--- config.mk ---
export PLATFORM = ihp-sg13g2
export DESIGN_NAME = geri_yaz
export DESIGN_NICKNAME = d
export VERILOG_FILES = /design/src/rtl/geri_yaz_pkg.sv /design/src/rtl/geri_yaz_yukleme_hizalayici.sv /design/src/rtl/geri_yaz.sv
export SDC_FILE = /design/constraint.sdc
export NUM_CORES = 1
export LEC_CHECK = 0
export BUFFER_PORTS_ARGS = -buffer_cell sg13g2_buf_2
export CORE_ASPECT_RATIO = 0.75
export CORE_UTILIZATION = 50
export DETAILED_ROUTE_END_ITERATION = 16
export PLACE_DENSITY_LB_ADDON = 0.2
export RECOVER_POWER = 25
export SKIP_CTS_REPAIR_TIMING = 1
export SYNTH_ARGS = -nofsm -noshare
export SYNTH_HDL_FRONTEND = slang
export SYNTH_SLANG_ARGS = --single-unit
--- constraint.sdc ---
create_clock -name clk_i -period 2.3 [get_ports clk_i]
set_clock_uncertainty 0.2 [all_clocks]
set_input_delay 0.23 -clock clk_i [delete_from_list [all_inputs] [get_ports clk_i]]
set_output_delay 0.23 -clock clk_i [all_outputs]
set_load 0.02 [all_outputs]
--- src/rtl/geri_yaz_pkg.sv ---
// rtl/geri_yaz_pkg.sv - shared constants, uop field layout and FSM encoding for the writeback stage
package geri_yaz_pkg;

  localparam logic HIGH = 1'b1;
  localparam logic LOW  = 1'b0;

  localparam int VERI_BIT = 32;

  // Load funct3 codes carried in UOP_BEL_TUR
  localparam logic [2:0] TUR_LB  = 3'b000;
  localparam logic [2:0] TUR_LH  = 3'b001;
  localparam logic [2:0] TUR_LW  = 3'b010;
  localparam logic [2:0] TUR_LBU = 3'b100;
  localparam logic [2:0] TUR_LHU = 3'b101;

  // Uop bus layout: {VALID, RD[4:0], RD_YAZ, BEL_OKU, BEL_TUR[2:0], BEL_LSB[1:0], DEGER[31:0]}
  localparam int UOP_DEGER_LSB = 0;
  localparam int UOP_DEGER_MSB = 31;
  localparam int UOP_LSB_LSB   = 32;
  localparam int UOP_LSB_MSB   = 33;
  localparam int UOP_TUR_LSB   = 34;
  localparam int UOP_TUR_MSB   = 36;
  localparam int UOP_BEL_OKU   = 37;
  localparam int UOP_RD_YAZ    = 38;
  localparam int UOP_RD_LSB    = 39;
  localparam int UOP_RD_MSB    = 43;
  localparam int UOP_VALID     = 44;
  localparam int UOP_BIT       = 45;

  typedef enum logic {
    BOSTA      = 1'b0,
    VERI_BEKLE = 1'b1
  } durum_e;

  // Fields of a load kept while its read data is outstanding
  typedef struct packed {
    logic [4:0] rd;
    logic       rd_yaz;
    logic [2:0] tur;
    logic [1:0] lsb;
  } yakalanan_t;

endpackage

--- src/rtl/geri_yaz_yukleme_hizalayici.sv ---
// rtl/geri_yaz_yukleme_hizalayici.sv - load data lane select, sign/zero extension and misalignment detect
module geri_yaz_yukleme_hizalayici
  import geri_yaz_pkg::*;
(
  input  logic [VERI_BIT-1:0] kelime_i,
  input  logic [2:0]          tur_i,
  input  logic [1:0]          lsb_i,
  output logic [VERI_BIT-1:0] sonuc_o,
  output logic                hizasiz_o
);

  logic [7:0]  bayt;
  logic [15:0] yarim;

  // Pick the addressed byte/half lane and extend it according to the load type
  always_comb begin
    case (lsb_i)
      2'd0:    bayt = kelime_i[7:0];
      2'd1:    bayt = kelime_i[15:8];
      2'd2:    bayt = kelime_i[23:16];
      default: bayt = kelime_i[31:24];
    endcase
    yarim     = lsb_i[1] ? kelime_i[31:16] : kelime_i[15:0];
    sonuc_o   = kelime_i;
    hizasiz_o = LOW;
    case (tur_i)
      TUR_LB:  sonuc_o = {{24{bayt[7]}}, bayt};
      TUR_LBU: sonuc_o = {24'h0, bayt};
      TUR_LH: begin
        sonuc_o   = {{16{yarim[15]}}, yarim};
        hizasiz_o = lsb_i[0];
      end
      TUR_LHU: begin
        sonuc_o   = {16'h0, yarim};
        hizasiz_o = lsb_i[0];
      end
      // LW and every unlisted code behave as a full-word load
      default: begin
        sonuc_o   = kelime_i;
        hizasiz_o = (lsb_i != 2'b00);
      end
    endcase
  end

endmodule

--- src/rtl/geri_yaz.sv ---
// rtl/geri_yaz.sv - writeback stage: load wait FSM, register-file write port, retire counter
module geri_yaz
  import geri_yaz_pkg::*;
#(
  parameter int SAYAC_BIT = 64
) (
  input  logic                 clk_i,
  input  logic                 rstn_i,
  input  logic [UOP_BIT-1:0]   bellek_uop_i,
  input  logic [VERI_BIT-1:0]  l1v_veri_i,
  input  logic                 l1v_veri_gecerli_i,
  output logic                 l1v_veri_hazir_o,
  output logic                 duraklat_o,
  output logic                 yaz_gecerli_o,
  output logic [4:0]           yaz_adres_o,
  output logic [VERI_BIT-1:0]  yaz_veri_o,
  output logic                 hata_o,
  output logic                 emekli_o,
  output logic [SAYAC_BIT-1:0] emekli_sayac_o
);

  logic                uop_valid, uop_rd_yaz, uop_oku;
  logic [4:0]          uop_rd;
  logic [2:0]          uop_tur;
  logic [1:0]          uop_lsb;
  logic [VERI_BIT-1:0] uop_deger;

  assign uop_valid  = bellek_uop_i[UOP_VALID];
  assign uop_rd     = bellek_uop_i[UOP_RD_MSB:UOP_RD_LSB];
  assign uop_rd_yaz = bellek_uop_i[UOP_RD_YAZ];
  assign uop_oku    = bellek_uop_i[UOP_BEL_OKU];
  assign uop_tur    = bellek_uop_i[UOP_TUR_MSB:UOP_TUR_LSB];
  assign uop_lsb    = bellek_uop_i[UOP_LSB_MSB:UOP_LSB_LSB];
  assign uop_deger  = bellek_uop_i[UOP_DEGER_MSB:UOP_DEGER_LSB];

  durum_e              durum_q, durum_d;
  yakalanan_t          yakala_q, yakala_d;
  logic                yaz_gecerli_q, yaz_gecerli_d;
  logic [4:0]          yaz_adres_q, yaz_adres_d;
  logic [VERI_BIT-1:0] yaz_veri_q, yaz_veri_d;
  logic                hata_q, hata_d;
  logic                emekli_q, emekli_d;
  logic [SAYAC_BIT-1:0] sayac_q, sayac_d;

  // While waiting, the aligner works on the captured load; otherwise on the live uop
  logic [2:0]          hiz_tur;
  logic [1:0]          hiz_lsb;
  logic [VERI_BIT-1:0] hiz_sonuc;
  logic                hiz_hizasiz;

  assign hiz_tur = (durum_q == VERI_BEKLE) ? yakala_q.tur : uop_tur;
  assign hiz_lsb = (durum_q == VERI_BEKLE) ? yakala_q.lsb : uop_lsb;

  geri_yaz_yukleme_hizalayici u_hizalayici (
    .kelime_i  (l1v_veri_i),
    .tur_i     (hiz_tur),
    .lsb_i     (hiz_lsb),
    .sonuc_o   (hiz_sonuc),
    .hizasiz_o (hiz_hizasiz)
  );

  assign l1v_veri_hazir_o = (durum_q == VERI_BEKLE) ||
                            ((durum_q == BOSTA) && uop_valid && uop_oku);
  assign duraklat_o       = (durum_q == VERI_BEKLE);

  logic                tamam;
  logic [4:0]          son_rd;
  logic                son_rd_yaz;
  logic [VERI_BIT-1:0] son_veri;
  logic                son_hizasiz;

  // Next-state, completion decode and output-register next values
  always_comb begin
    durum_d       = durum_q;
    yakala_d      = yakala_q;
    yaz_gecerli_d = LOW;
    hata_d        = LOW;
    emekli_d      = LOW;
    yaz_adres_d   = yaz_adres_q;
    yaz_veri_d    = yaz_veri_q;
    sayac_d       = sayac_q;
    tamam         = LOW;
    son_rd        = uop_rd;
    son_rd_yaz    = uop_rd_yaz;
    son_veri      = uop_deger;
    son_hizasiz   = LOW;

    case (durum_q)
      BOSTA: begin
        if (uop_valid) begin
          if (!uop_oku) begin
            tamam = HIGH;
          end else if (l1v_veri_gecerli_i) begin
            tamam       = HIGH;
            son_veri    = hiz_sonuc;
            son_hizasiz = hiz_hizasiz;
          end else begin
            yakala_d = '{rd: uop_rd, rd_yaz: uop_rd_yaz, tur: uop_tur, lsb: uop_lsb};
            durum_d  = VERI_BEKLE;
          end
        end
      end
      VERI_BEKLE: begin
        if (l1v_veri_gecerli_i) begin
          tamam       = HIGH;
          son_rd      = yakala_q.rd;
          son_rd_yaz  = yakala_q.rd_yaz;
          son_veri    = hiz_sonuc;
          son_hizasiz = hiz_hizasiz;
          durum_d     = BOSTA;
        end
      end
      default: durum_d = BOSTA;
    endcase

    // Address/data only move on a real register write so they keep the last written value
    if (tamam) begin
      yaz_gecerli_d = son_rd_yaz && (son_rd != 5'd0) && !son_hizasiz;
      hata_d        = son_hizasiz;
      emekli_d      = HIGH;
      sayac_d       = sayac_q + SAYAC_BIT'(1);
      if (yaz_gecerli_d) begin
        yaz_adres_d = son_rd;
        yaz_veri_d  = son_veri;
      end
    end
  end

  // State, captured load and output registers; reset drops any pending load
  always_ff @(posedge clk_i or negedge rstn_i) begin
    if (!rstn_i) begin
      durum_q       <= BOSTA;
      yakala_q      <= '0;
      yaz_gecerli_q <= LOW;
      yaz_adres_q   <= '0;
      yaz_veri_q    <= '0;
      hata_q        <= LOW;
      emekli_q      <= LOW;
      sayac_q       <= '0;
    end else begin
      durum_q       <= durum_d;
      yakala_q      <= yakala_d;
      yaz_gecerli_q <= yaz_gecerli_d;
      yaz_adres_q   <= yaz_adres_d;
      yaz_veri_q    <= yaz_veri_d;
      hata_q        <= hata_d;
      emekli_q      <= emekli_d;
      sayac_q       <= sayac_d;
    end
  end

  assign yaz_gecerli_o  = yaz_gecerli_q;
  assign yaz_adres_o    = yaz_adres_q;
  assign yaz_veri_o     = yaz_veri_q;
  assign hata_o         = hata_q;
  assign emekli_o       = emekli_q;
  assign emekli_sayac_o = sayac_q;

endmodule

* Yosys cells after proc, flatten, opt, wreduce, memory -nomap -nowiden
Cells that the tools add are included.
** Cells by class
- $add $sub $neg :: 1
- Equal/unequal tests :: 5
- Multiplexer cells :: 29
- Bitwise logic cells :: 2
- Reductions and logical operators :: 14
** Operators with widths (number)
- $pmux W32 S4 :: 1
- $mux W32 :: 3
- $add A64 B1 Y64 const B :: 1
- $pmux W32 S2 :: 1
- $pmux W8 S3 :: 1
- $mux W16 :: 1
- $mux W1 :: 14
- $mux W5 :: 2
- $pmux W1 S2 :: 4
- $eq A3 B3 Y1 const B :: 2
- $reduce_bool A5 Y1 :: 1
- $logic_and A1 B1 Y1 :: 4
- $reduce_and A4 Y1 :: 1
- $reduce_or A2 Y1 :: 2
- $eq A3 B1 Y1 const B :: 1
- $logic_not A3 Y1 :: 1
- $mux W3 :: 1
- $eq A2 B1 Y1 const B :: 1
- $eq A2 B2 Y1 const B :: 1
- $logic_not A2 Y1 :: 1
- $mux W2 :: 1
- $not A1 Y1 :: 2
- $reduce_and A2 Y1 :: 1
- $reduce_bool A2 Y1 :: 1
- 2 further kinds :: 2
** Word-level totals
- Register bits after elaboration :: 116
- Input bits :: 80
- Output and inout bits :: 106
- Word-level logic and storage cells :: 62

* Logic depth before layout (Yosys ltp)
Gate-level depths: netlist (run 1).
- Depth in word-level cells :: 11
- Mapped depth :: 10
- Gate-level depth less buffers :: 6

* Modules after synthesis
A second synthesis (run 1) with hierarchy kept.
** Unflattened totals
- Cell total of the unflattened synthesis :: 587
- Area total of the unflattened synthesis :: 11593.4 um^2
** Modules (own cells, without submodules)
- geri_yaz :: instances 1, cells each 461, area each 10327.5 um^2, seq. area each 5682.7 um^2
- geri_yaz_yukleme_hizalayici :: instances 1, cells each 126, area each 1265.9 um^2, seq. area each 0.0 um^2

* Least setup slack after synthesis (run 1)
OpenSTA, ideal clock, no wires.
- Path type :: register to register
- From :: register durum_q, in the netlist duraklat_o
- To :: register yaz_adres_q[0], in the netlist yaz_adres_o[0]
- Setup time :: 0.122 ns
- Data arrival time :: 1.290 ns
- Required time :: 1.978 ns
- Path slack :: 0.688 ns
- Stages on the path, launching flop included :: 11
- Buffers on the path :: 4
- Period minus slack after synthesis :: 1.612 ns
- Cell sequence :: dfrbpq_1 > buf_8 > mux2_1 > buf_4 > a21oi_1 > nand3b_1 > buf_4 > inv_4 > nor2_2 > buf_4 > mux2_1
** Between the ends
- Longest elaborated chain between the ends :: 11
- Elaborated cells on any way between the ends :: 23
- Those cells by class :: 3 x eq/ne; 10 x mux; 1 x bitwise; 9 x reduce/logical
** RTL lines
- start: declaration :: RTL line geri_yaz.sv:36 : durum_e durum_q, durum_d;
- start signal: assignment :: RTL line geri_yaz.sv:141 : durum_q <= durum_d;
- $mux W3 :: RTL line geri_yaz.sv:51 : assign hiz_tur = (durum_q == VERI_BEKLE) ? yakala_q.tur : uop_tur;
- $eq A3 B3 Y1 (tied with other cells) :: RTL line geri_yaz_yukleme_hizalayici.sv:26 : case (tur_i)
- $reduce_or A2 Y1 (no line)
- $pmux W1 S2 :: RTL line geri_yaz_yukleme_hizalayici.sv:26
- $mux W1 :: RTL line geri_yaz.sv:93, geri_yaz.sv:104
- $mux W1 :: RTL line geri_yaz.sv:91 : if (!uop_oku) begin
- $mux W1 :: RTL line geri_yaz.sv:90 : if (uop_valid) begin
- $pmux W1 S2 :: RTL line geri_yaz.sv:88 : case (durum_q)
- $logic_not A1 Y1 :: RTL line geri_yaz.sv:118 : yaz_gecerli_d = son_rd_yaz && (son_rd != 5'd0) && !son_hizasiz;
- $logic_and A1 B1 Y1 :: RTL line geri_yaz.sv:118
- $reduce_and A2 Y1 (no line)
- end signal: assignment :: RTL line geri_yaz.sv:144 : yaz_adres_q <= yaz_adres_d;
- end: declaration :: RTL line geri_yaz.sv:39 : logic [4:0] yaz_adres_q, yaz_adres_d;
Parallel ways exist; a longest one is shown, timed or not.
A chain may end at the register's enable or synchronous reset.

* Final worst setup path (run 1)
- From :: register durum_q, in the netlist duraklat_o
- To :: register yaz_veri_q[7], in the netlist yaz_veri_o[7]
** Between the ends
- Longest elaborated chain between the ends :: 11
- Elaborated cells on any way between the ends :: 33
- Those cells by class :: 5 x eq/ne; 17 x mux; 1 x bitwise; 10 x reduce/logical
** RTL lines
- $mux W3 :: RTL line geri_yaz.sv:51
- $eq A3 B3 Y1 (tied with other cells) :: RTL line geri_yaz_yukleme_hizalayici.sv:26
- $reduce_or A2 Y1 (no line)
- $pmux W1 S2 :: RTL line geri_yaz_yukleme_hizalayici.sv:26
- $mux W1 :: RTL line geri_yaz.sv:93, geri_yaz.sv:104
- $mux W1 :: RTL line geri_yaz.sv:91
- $mux W1 :: RTL line geri_yaz.sv:90
- $pmux W1 S2 :: RTL line geri_yaz.sv:88
- $logic_not A1 Y1 :: RTL line geri_yaz.sv:118
- $logic_and A1 B1 Y1 :: RTL line geri_yaz.sv:118
- $reduce_and A2 Y1 (no line)
- end signal: assignment :: RTL line geri_yaz.sv:145 : yaz_veri_q <= yaz_veri_d;
- end: declaration :: RTL line geri_yaz.sv:40 : logic [VERI_BIT-1:0] yaz_veri_q, yaz_veri_d;
Parallel ways exist; a longest one is shown, timed or not.

==> results of run 1 <==
worst max path at each step:
stage                           from                 end  slack [ps]  depth (start not counted)
global route              duraklat_o      yaz_veri_o[25]         120                          9
global placement    bellek_uop_i[37]  emekli_sayac_o[35]         410                          8
CTS                       duraklat_o       yaz_veri_o[7]         310                          8
detailed placement        duraklat_o      yaz_veri_o[25]         350                          9
floorplan                 duraklat_o      yaz_adres_o[0]         690                         10
finish                    duraklat_o       yaz_veri_o[7]         260                          8
tightest hold or removal path: cells and delay by family:
family	cells	cell delay, ps
AO/OA/AOI/OAI	2	210
buffers and inverters	1	70
power by group through the flow:
stage / combinational, µW / sequential, µW / clock [µW]
3_5_place_dp: 887 / 3250 / 0
6_report: 922 / 3230 / 2880
5_1_grt: 1000 / 3260 / 3020
3_3_place_gp: 870 / 3240 / 0
4_1_cts: 891 / 3230 / 2900
2_1_floorplan: 354 / 3350 / 0
synth_stat cells, types with 3 or more instances:
cell	count
dfrbpq_1	116
a221oi_1	43
nor2_1	41
xnor2_1	41
nand3_1	34
a21oi_1	33
mux2_1	31
buf_1	28
inv_1	28
o21ai_1	26
nand4_1	25
nor3_1	23
xor2_1	23
buf_2	21
and2_1	20
nand2_1	20
nor2b_1	19
and4_1	13
nand2b_1	11
nand3b_1	10
nor4_1	9
a22oi_1	8
buf_4	8
nor3_2	4
or2_1	4
and3_1	3
registers in the layout (all words and copies together), names as in the netlist:
name,count
emekli_o,1
yakala_q,11
emekli_sayac_o,64
yaz_gecerli_o,1
yaz_adres_o,5
hata_o,1
yaz_veri_o,32
duraklat_o,1
logic make-up (layout without fill, tap and decap cells):
family | Yosys count | count (layout)
simple gates | 243 | 243
mux | 31 | 31
compound gates | 113 | 113
flops | 116 | 116
buf+inv | 88 | 398
xor+xnor | 64 | 64
metal layers:
metal / wire [µm] / share of wire / GRT usage / vias to the layer above
Metal5: 21 / 0.00074 / 0 / -
Metal4: 857 / 0.030 / 0.000254 / 3
Metal3: 13100 / 0.46 / 0.175 / 148
Metal2: 14600 / 0.51 / 0.252 / 2820
Metal1: - / - / - / 3034
per-stage QoR:
step	util	worst slack, ps	hold slack [ps]
detailed placement	0.587	346	66.8
finish	0.691	258	-1.20
global placement	0.587	408	68.8
floorplan	-	688	99.3
global route	0.691	123	2.72
CTS	0.656	311	-184
area by class of cell:
class	instances	area [µm²]
clock inverters	12	65.3
clock buffers	49	1500
repair buffers	308	2980
multi-input cells	451	5110
flip-flops and latches	116	5680
fillers	1061	6950
inverters	29	163
==> results.py, run 1 <==
metrics = {
    "sta": {
        "final-setup-viol-count": 0,
        "rsz0062_at_grt": "no",
        "slew_viol_final": 0,
        "drv_fanout": 1,
        "worstMarginPinSlew_ps": 386,
        "fin_crit_ps": 2040,
        "period_share": 0.888,
        "slew_headroom": 0.846,
        "fin_hold_ws_ps": -1.20,
        "fmax_mhz": 490,
        "setup_tns_ps": 0,
        "hold_viol": 1,
    },
    "logic_synthesis": {
        "yosys.area.top_type": "dfrbpq_1",
        "synth_area_um2": 11500,
        "synth-main-ff-cell": "dfrbpq_1",
        "synth_comb_area_leader": "simple AND/OR/NAND/NOR gates",
        "synth_top_area_frac": 0.493,
        "yosys.area_share.xor_xnor": 0.0807,
        "synth_compound_area_frac": 0.112,
        "synth-simple-area-share": 0.203,
        "syn-num-nets": 735,
        "avgSynthCellArea_um2": 17.6,
        "ys_types": 35,
        "yosysSeqAreaShare": 0.493,
        "ys_ff_latch": 116,
        "muxShareOfSynthArea": 0.0488,
        "yosysWarningCount": 1,
        "synthCells": 655,
        "synthTopCellsByArea": "dfrbpq_1 (49%), a221oi_1 (5.4%), xnor2_1 (5.2%)",
    },
    "clocking": {
        "cts_root_buffer": "buf_8",
        "clock_sinks": 116,
        "cts_tree": "built",
        "worstSkewPairLatency_ps": 360,
        "h-tree-depth": 5,
        "cts_buffers": 49,
        "cts_max_path_buffers": 3,
        "path_clk_slew_ps": 20,
    },
    "pwr": {
        "peakVddDrop_v": 0.00594,
        "switching_share": 0.212,
        "p_sw_uw": 1490,
        "p_clk_frac": 0.410,
        "power_frac_seq": 0.459,
        "p_leak_uw": 0.558,
        "p_comb_frac": 0.131,
        "total_power_uw": 7030,
        "internal_power_uw": 5540,
        "power.density_nw_per_um2": 454,
    },
    "route": {
        "dr.pass1.iters": 6,
        "drt_iter0_drc": 450,
        "wl_mm": 28.5,
        "drc": 0,
        "wire_per_inst_um": 29.6,
        "vias": 6005,
        "ant_nets": 0,
        "vias_per_cell": 6.22,
    },
    "floorplan": {
        "dieArea_um2": 35000,
        "num_rows": 34,
        "coreArea_um2": 22500,
        "ios": 186,
        "n_tap_cell": 0,
        "initial_core_util": 0.513,
        "die_y_um": 166,
        "die_x_um": 210,
    },
    "placed_design": {
        "portBuffers": 185,
        "place_area_um2": 13200,
        "dp_hpwl_mm": 22.1,
        "gp_congestion": 0.562,
        "dp_cells": 853,
    },
    "worst_hold_path": {
        "hp-class": "in2reg",
        "hold_start": "l1v_veri_i[27]",
        "hold_path_end": "yaz_veri_o[11]",
        "holdPathStages": 3,
    },
    "critical_path": {
        "crit_fanout": 8,
        "cp_slowest_stage_delay_ps": 290,
        "endpoint_kind": "flip-flop",
        "cp.arrival_ps": 2060,
        "setup.worst_path.start_class": "flip-flop",
        "r2r_cells": 8,
        "crit_slowest_cell": "mux2_1",
        "reg2reg_to": "yaz_veri_o[7]",
        "r2r_start": "duraklat_o",
        "path_delay_family": "buffers and inverters",
        "cp_cell_sequence": "buf_1, mux2_1, a21oi_1, nand3b_1, buf_1, buf_1, nand3_1, o21ai_1",
        "critPathRequiredTime_ps": 2320,
        "worst-path-buf-inv": 3,
        "critPathKind": "reg2reg",
        "r2r_setup_slack_ps": 260,
        "crit_top_cell": "buf_1",
    },
    "cells_and_area": {
        "syn2layout_area_growth_pct": 34.7,
        "drive_above_1_share": 0.221,
        "fin_cells": 965,
        "layout_commonest_cell": "buf_2",
        "nets": 1035,
        "final_area_um2": 15500,
        "layout_common_cells": "buf_2 (155), dfrbpq_1 (116), buf_1 (102), dlygate4sd3_1 (51), a221oi_1 (43)",
        "n_antenna_cell": 0,
    },
    "run_status": {
        "status": "finished with violations",
        "violations": "hold timing, fanout limit",
    },
    "global_routing": {
        "grt_antenna_before_repair": 0,
        "grt.overflow.total": 0,
        "track_usage": 0.105,
        "grt_max_degree": 17,
        "grt_first_pass_wirelength_mm": 42.7,
        "grt_pass1_vias": 5989,
    },
    "flow_run": {
        "cap_violations": 0,
    },
}
Power figures use the tool's default switching activity.
==> inputs of run 2 (changes only) <==
Settings changed: CORE_ASPECT_RATIO 0.75 to 0.8, CORE_MARGIN set to 17.
==> run 2 against run 1 <==
Compared with the run above:
- the run still ends with hold timing, fanout limit unresolved
- power hardly changed
- clock-buffer cell count stayed put
- combinational power hardly changed
- register-to-register slack got worse by 90 ps
- first-iteration DRC count up 0.44%
- critical path depth grew 1
- die area fell by 1.2%
- sequential power is essentially flat
- final cell count up 0.93%
- worst hold slack is essentially flat
- critical path type unchanged
- critical endpoint is now yaz_veri_o[27]
- largest cell class unchanged
==> results.py, run 2 (synthesis gave the netlist of run 1 again) <==
metrics = {
    "worst_hold_path": {
        "hold_path_end": "emekli_o",
        "hold_start": "bellek_uop_i[37]",
        "holdPathStages": 3,
        "hp-class": "in2reg",
    },
    "cells_and_area": {
        "seqCellArea_um2": 5680,
        "layout_common_cells": "buf_2 (149), dfrbpq_1 (116), buf_1 (113), dlygate4sd3_1 (55), a221oi_1 (43)",
        "fillers": 1075,
        "syn2layout_area_growth_pct": 35.4,
        "drive_above_1_share": 0.213,
        "largest_reg_flops": 64,
        "nets": 1044,
        "multi_input_area_um2": 5110,
        "n_antenna_cell": 0,
        "layout_commonest_cell": "buf_2",
    },
    "route": {
        "wl_mm": 29.1,
        "drt_iter0_drc": 452,
        "wire_per_inst_um": 29.9,
        "ant_nets": 0,
        "drc": 0,
        "vias": 6069,
        "dr.pass1.iters": 5,
        "vias_per_cell": 6.23,
    },
    "clocking": {
        "path_clk_slew_ps": 20,
        "cts_buffers": 49,
        "worstSkewPairLatency_ps": 360,
        "h-tree-depth": 5,
        "cts_max_path_buffers": 3,
        "cts_tree": "built",
        "clock_sinks": 116,
        "cts_root_buffer": "buf_8",
    },
    "critical_path": {
        "setup.worst_path.start_class": "flip-flop",
        "cp.arrival_ps": 2140,
        "r2r_setup_slack_ps": 170,
        "r2r_cells": 9,
        "reg2reg_to": "yaz_veri_o[27]",
        "critPathRequiredTime_ps": 2300,
        "crit_fanout": 8,
        "r2r_start": "duraklat_o",
        "critPathKind": "reg2reg",
        "endpoint_kind": "flip-flop",
    },
    "flow_run": {
        "cap_violations": 0,
    },
    "placed_design": {
        "gp_congestion": 0.551,
        "dp_hpwl_mm": 22.4,
        "portBuffers": 185,
    },
    "floorplan": {
        "num_rows": 35,
        "ios": 186,
        "die_y_um": 170,
        "initial_core_util": 0.515,
        "dieArea_um2": 34600,
        "n_tap_cell": 0,
        "coreArea_um2": 22400,
        "die_x_um": 204,
    },
    "global_routing": {
        "track_usage": 0.108,
        "grt_first_pass_wirelength_mm": 43.0,
        "grt_pass1_vias": 6098,
        "grt.overflow.total": 0,
        "grt_max_degree": 17,
        "grt_antenna_before_repair": 0,
    },
    "sta": {
        "worstMarginPinSlew_ps": 431,
        "setup_tns_ps": 0,
        "rsz0062_at_grt": "no",
        "fin_hold_ws_ps": -1.50,
        "drv_fanout": 1,
        "final-setup-viol-count": 0,
        "period_share": 0.928,
        "fmax_mhz": 469,
        "fin_crit_ps": 2130,
        "slew_viol_final": 0,
        "hold_viol": 1,
        "slew_headroom": 0.828,
    },
    "run_status": {
        "violations": "hold timing, fanout limit",
        "status": "finished with violations",
    },
    "pwr": {
        "peakVddDrop_v": 0.00729,
        "p_leak_uw": 0.542,
        "power.density_nw_per_um2": 451,
    },
}
[run 2: cell count changes in the layout (fill, tap and decap cells not counted), sizes merged]
cell / before / now
dlygate4sd3: 51 / 55
buf: 306 / 311
[run 2: cell type report]
type                       count  share of cell area
clock buffer                  49              0.0964
sequential                   116               0.364
clock inverter                12             0.00419
multi-input combinational    451               0.328
timing repair buffer         317               0.197
inverter                      29              0.0105
[run 2: worst max-delay path by stage]
stage	start	endpoint	slack (ps)	cells after the start
2_1_floorplan	duraklat_o	yaz_adres_o[0]	690	10
3_3_place_gp	bellek_uop_i[37]	emekli_sayac_o[43]	370	7
3_5_place_dp	duraklat_o	yaz_veri_o[31]	280	8
4_1_cts	duraklat_o	yaz_veri_o[27]	200	8
5_1_grt	duraklat_o	yaz_veri_o[27]	60	9
6_report	duraklat_o	yaz_veri_o[27]	170	9
[run 2: through the flow]
stage                     total power (µW)  setup slack (ps)  cell area (µm²)  cells   util
after floorplan                       3700               688            11500    655      -
final                                 7040               166            15600    974  0.698
after global routing                  7280              57.4            15600    974  0.698
after global placement                4100               372            13200    857  0.590
after CTS                             7040               204            14800    918  0.660
after detailed placement              4130               276            13200    857  0.590
[run 2: layer usage]
metal	part of all wire	vias to the layer above	routed length [µm]	global-route usage
Metal1	-	3071	-	-
Metal2	0.52	2814	15300	0.268
Metal3	0.44	177	12900	0.173
Metal4	0.033	7	949	0.00131
Metal5	0.0015	-	43	0
[run 2: power breakdown]
part	internal [µW]	switching (µW)	total, µW
registers	3080	149	3230
clock network	2070	814	2890
logic	387	533	921
[run 2: worst max-delay path, stage by stage, from the launching register on]
cell and delay [ps]:
dfrbpq_1 240, buf_1 200, mux2_1 230, a21oi_1 110
nand3b_1 370, inv_4 80, nor2_2 90, buf_1 140
buf_1 140, a221oi_1 190
==> inputs of run 3 (changes only) <==
Settings changed: ABC_AREA set to 1, REMOVE_ABC_BUFFERS set to 1.
==> run 3 against run 2 <==
Compared with the run above:
- the flow still finishes with violations (hold timing, fanout limit)
- critical path depth rose by 1
- register-to-register slack got worse by 140 ps
- core utilization rose by 6.6 points
- via count fell by 1.1%
- power fell by 1.4%
- synthesized area fell by 10%
==> results.py, run 3 <==
metrics = {
    "run_status": {
        "status": "finished with violations",
        "violations": "hold timing, fanout limit",
    },
    "floorplan": {
        "initial_core_util": 0.518,
        "dieArea_um2": 31700,
        "coreArea_um2": 20000,
        "ios": 186,
        "die_y_um": 163,
        "die_x_um": 195,
        "num_rows": 33,
        "n_tap_cell": 0,
    },
    "logic_synthesis": {
        "avgSynthCellArea_um2": 16.1,
        "synthTopCellsByArea": "dfrbpq_1 (55%), o21ai_1 (5.9%), nand2_1 (5.3%)",
        "synth_commonest_cells": "dfrbpq_1 (116), inv_1 (89), nand2_1 (75), o21ai_1 (67), nor2_1 (52)",
        "synthCells": 644,
        "yosysSeqAreaShare": 0.548,
        "synth_area_um2": 10400,
        "yosysWarningCount": 1,
        "ys_ff_latch": 116,
        "yosysMostFrequentCell": "dfrbpq_1",
        "yosys.area.top_type": "dfrbpq_1",
        "synth_top_area_frac": 0.548,
        "synth-main-ff-cell": "dfrbpq_1",
        "ys_types": 29,
    },
    "pwr": {
        "p_sw_uw": 1420,
        "internal_power_uw": 5520,
        "p_clk_frac": 0.417,
        "power.density_nw_per_um2": 454,
        "power_frac_seq": 0.460,
        "p_leak_uw": 0.427,
        "switching_share": 0.204,
        "p_comb_frac": 0.123,
        "peakVddDrop_v": 0.00844,
    },
    "critical_path": {
        "worst-path-buf-inv": 4,
        "crit_slowest_cell": "dlygate4sd3_1",
        "cp.arrival_ps": 2320,
        "reg2reg_to": "yaz_veri_o[6]",
        "critPathRequiredTime_ps": 2340,
        "startpoint": "duraklat_o",
        "r2r_start": "duraklat_o",
        "setup.worst_path.start_class": "flip-flop",
        "path_delay_family": "compound AO/OA/AOI/OAI gates",
        "crit_fanout": 7,
        "r2r_setup_slack_ps": 20,
        "endpoint_kind": "flip-flop",
        "cp_cell_sequence": "buf_1, nand2_1, inv_1, a21oi_1, inv_1, nor2_1, a21oi_1, a221oi_1, dlygate4sd3_1, o21ai_1",
        "r2r_cells": 10,
        "critPathKind": "reg2reg",
        "cp_slowest_stage_delay_ps": 450,
        "cp.depth": 10,
        "worstSetupEndpoint": "yaz_veri_o[6]",
    },
    "cells_and_area": {
        "n_antenna_cell": 0,
        "layout_common_cells": "buf_2 (187), dfrbpq_1 (115), inv_1 (101), buf_1 (74), nand2_1 (70)",
        "syn2layout_area_growth_pct": 47.4,
        "largest_reg_flops": 64,
        "drive_above_1_share": 0.265,
        "final_area_um2": 15300,
        "layout_commonest_cell": "buf_2",
        "nets": 1088,
    },
    "global_routing": {
        "grt_antenna_before_repair": 0,
        "track_usage": 0.106,
        "grt_first_pass_wirelength_mm": 38.9,
        "grt.overflow.total": 0,
        "grt_max_degree": 17,
        "grt_pass1_vias": 5763,
    },
    "sta": {
        "rsz0062_at_grt": "yes",
        "fmax_mhz": 439,
        "drv_fanout": 1,
        "worstMarginPinSlew_ps": 345,
        "fin_hold_ws_ps": -7.81,
        "final-setup-viol-count": 0,
        "fin_crit_ps": 2280,
        "period_share": 0.991,
        "fin_ws_ps": 21.4,
        "slew_viol_final": 0,
        "hold_viol": 1,
        "slew_headroom": 0.863,
    },
    "placed_design": {
        "dp_hpwl_mm": 19.5,
        "place_area_um2": 12400,
        "pre_cts_ws_ps": -86.7,
        "gp_congestion": 0.556,
        "portBuffers": 185,
    },
    "clocking": {
        "h-tree-depth": 5,
        "worstSkewPairLatency_ps": 360,
        "cts_buffers": 49,
        "clock_sinks": 116,
        "cts_root_buffer": "buf_8",
        "path_clk_slew_ps": 20,
        "cts_max_path_buffers": 3,
        "cts_tree": "built",
    },
    "route": {
        "vias": 6003,
        "wl_mm": 27.5,
        "wl_metal4_mm": 1.57,
        "wire_per_inst_um": 27.0,
        "dr.pass1.iters": 5,
        "wl_metal2_mm": 14.6,
        "ant_nets": 0,
        "route.metal3.wl_mm": 11.4,
        "vias_per_cell": 5.90,
        "drt_iter0_drc": 417,
        "drc": 0,
    },
    "worst_hold_path": {
        "hp-class": "in2reg",
    },
    "flow_run": {
        "cap_violations": 0,
    },
}
run 3: changes by cell type after synthesis, sizes merged, moves of 19 or more:
cell	previous run	this run
nand2	21	79
o21ai	26	67
inv	29	90
buf	59	21
and2	20	1
a221oi	43	7
mux2	31	4
run 3: tightest hold or removal path, delay by kind of cell:
kind | cells | cell delay, ps
and+or+nand+nor | 1 | 50
AOI/OAI and AO/OA | 2 | 120
buffers and inverters | 2 | 120
run 3: power groups by stage:
stage	logic, µW	clock network [µW]	registers, µW
floorplan	261	0	3310
global placement	749	0	3200
detailed placement	757	0	3210
CTS	767	2900	3190
global route	923	3030	3220
finish	855	2890	3190
run 3: final cells by class:
class | instances | area [µm²]
inverter | 90 | 495
multi-input combinational | 417 | 4110
timing repair buffer | 334 | 3430
fill | 863 | 4710
clock buffer | 49 | 1500
sequential | 116 | 5680
clock inverter | 12 | 65.3
run 3: how the worst min path moves through the flow:
stage               depth (start not counted)                 end               start
finish                                      5      yaz_veri_o[23]      l1v_veri_i[23]
global route                                4      yaz_veri_o[15]      l1v_veri_i[15]
CTS                                         3         yakala_q[6]    bellek_uop_i[39]
detailed placement                          1  emekli_sayac_o[47]  emekli_sayac_o[47]
global placement                            1  emekli_sayac_o[63]  emekli_sayac_o[63]
floorplan                                   2         yakala_q[0]         yakala_q[0]
run 3: cell families (layout without fill, tap and decap cells):
| kind of cell | count (synthesis) | in the layout | synth area share |
|---|---|---|---|
| xor gates and xnor gates | 45 | 45 | 0.0630 |
| DFF | 116 | 116 | 0.548 |
| and+or+nand+nor | 224 | 224 | 0.180 |
| muxes | 4 | 4 | 0.00700 |
| AOI/OAI and AO/OA | 144 | 144 | 0.137 |
| buffers and inverters | 111 | 485 | 0.0648 |
run 3: stage by stage:
stage	util	total power (µW)	instances	TNS, ps
6_report	0.764	6940	1018	0
5_1_grt	0.764	7170	1018	-403
4_1_cts	0.698	6860	939	-668
3_5_place_dp	0.620	3970	878	-258
3_3_place_gp	0.620	3950	878	-17.6
2_1_floorplan	-	3580	623	-33920
run 3: metal layers:
metal | GRT usage | part of all wire | vias up
Metal2 | 0.271 | 0.53 | 2832
Metal4 | 0 | 0.057 | 0
Metal5 | 0 | 0 | -
Metal3 | 0.166 | 0.41 | 224
Metal1 | - | - | 2947
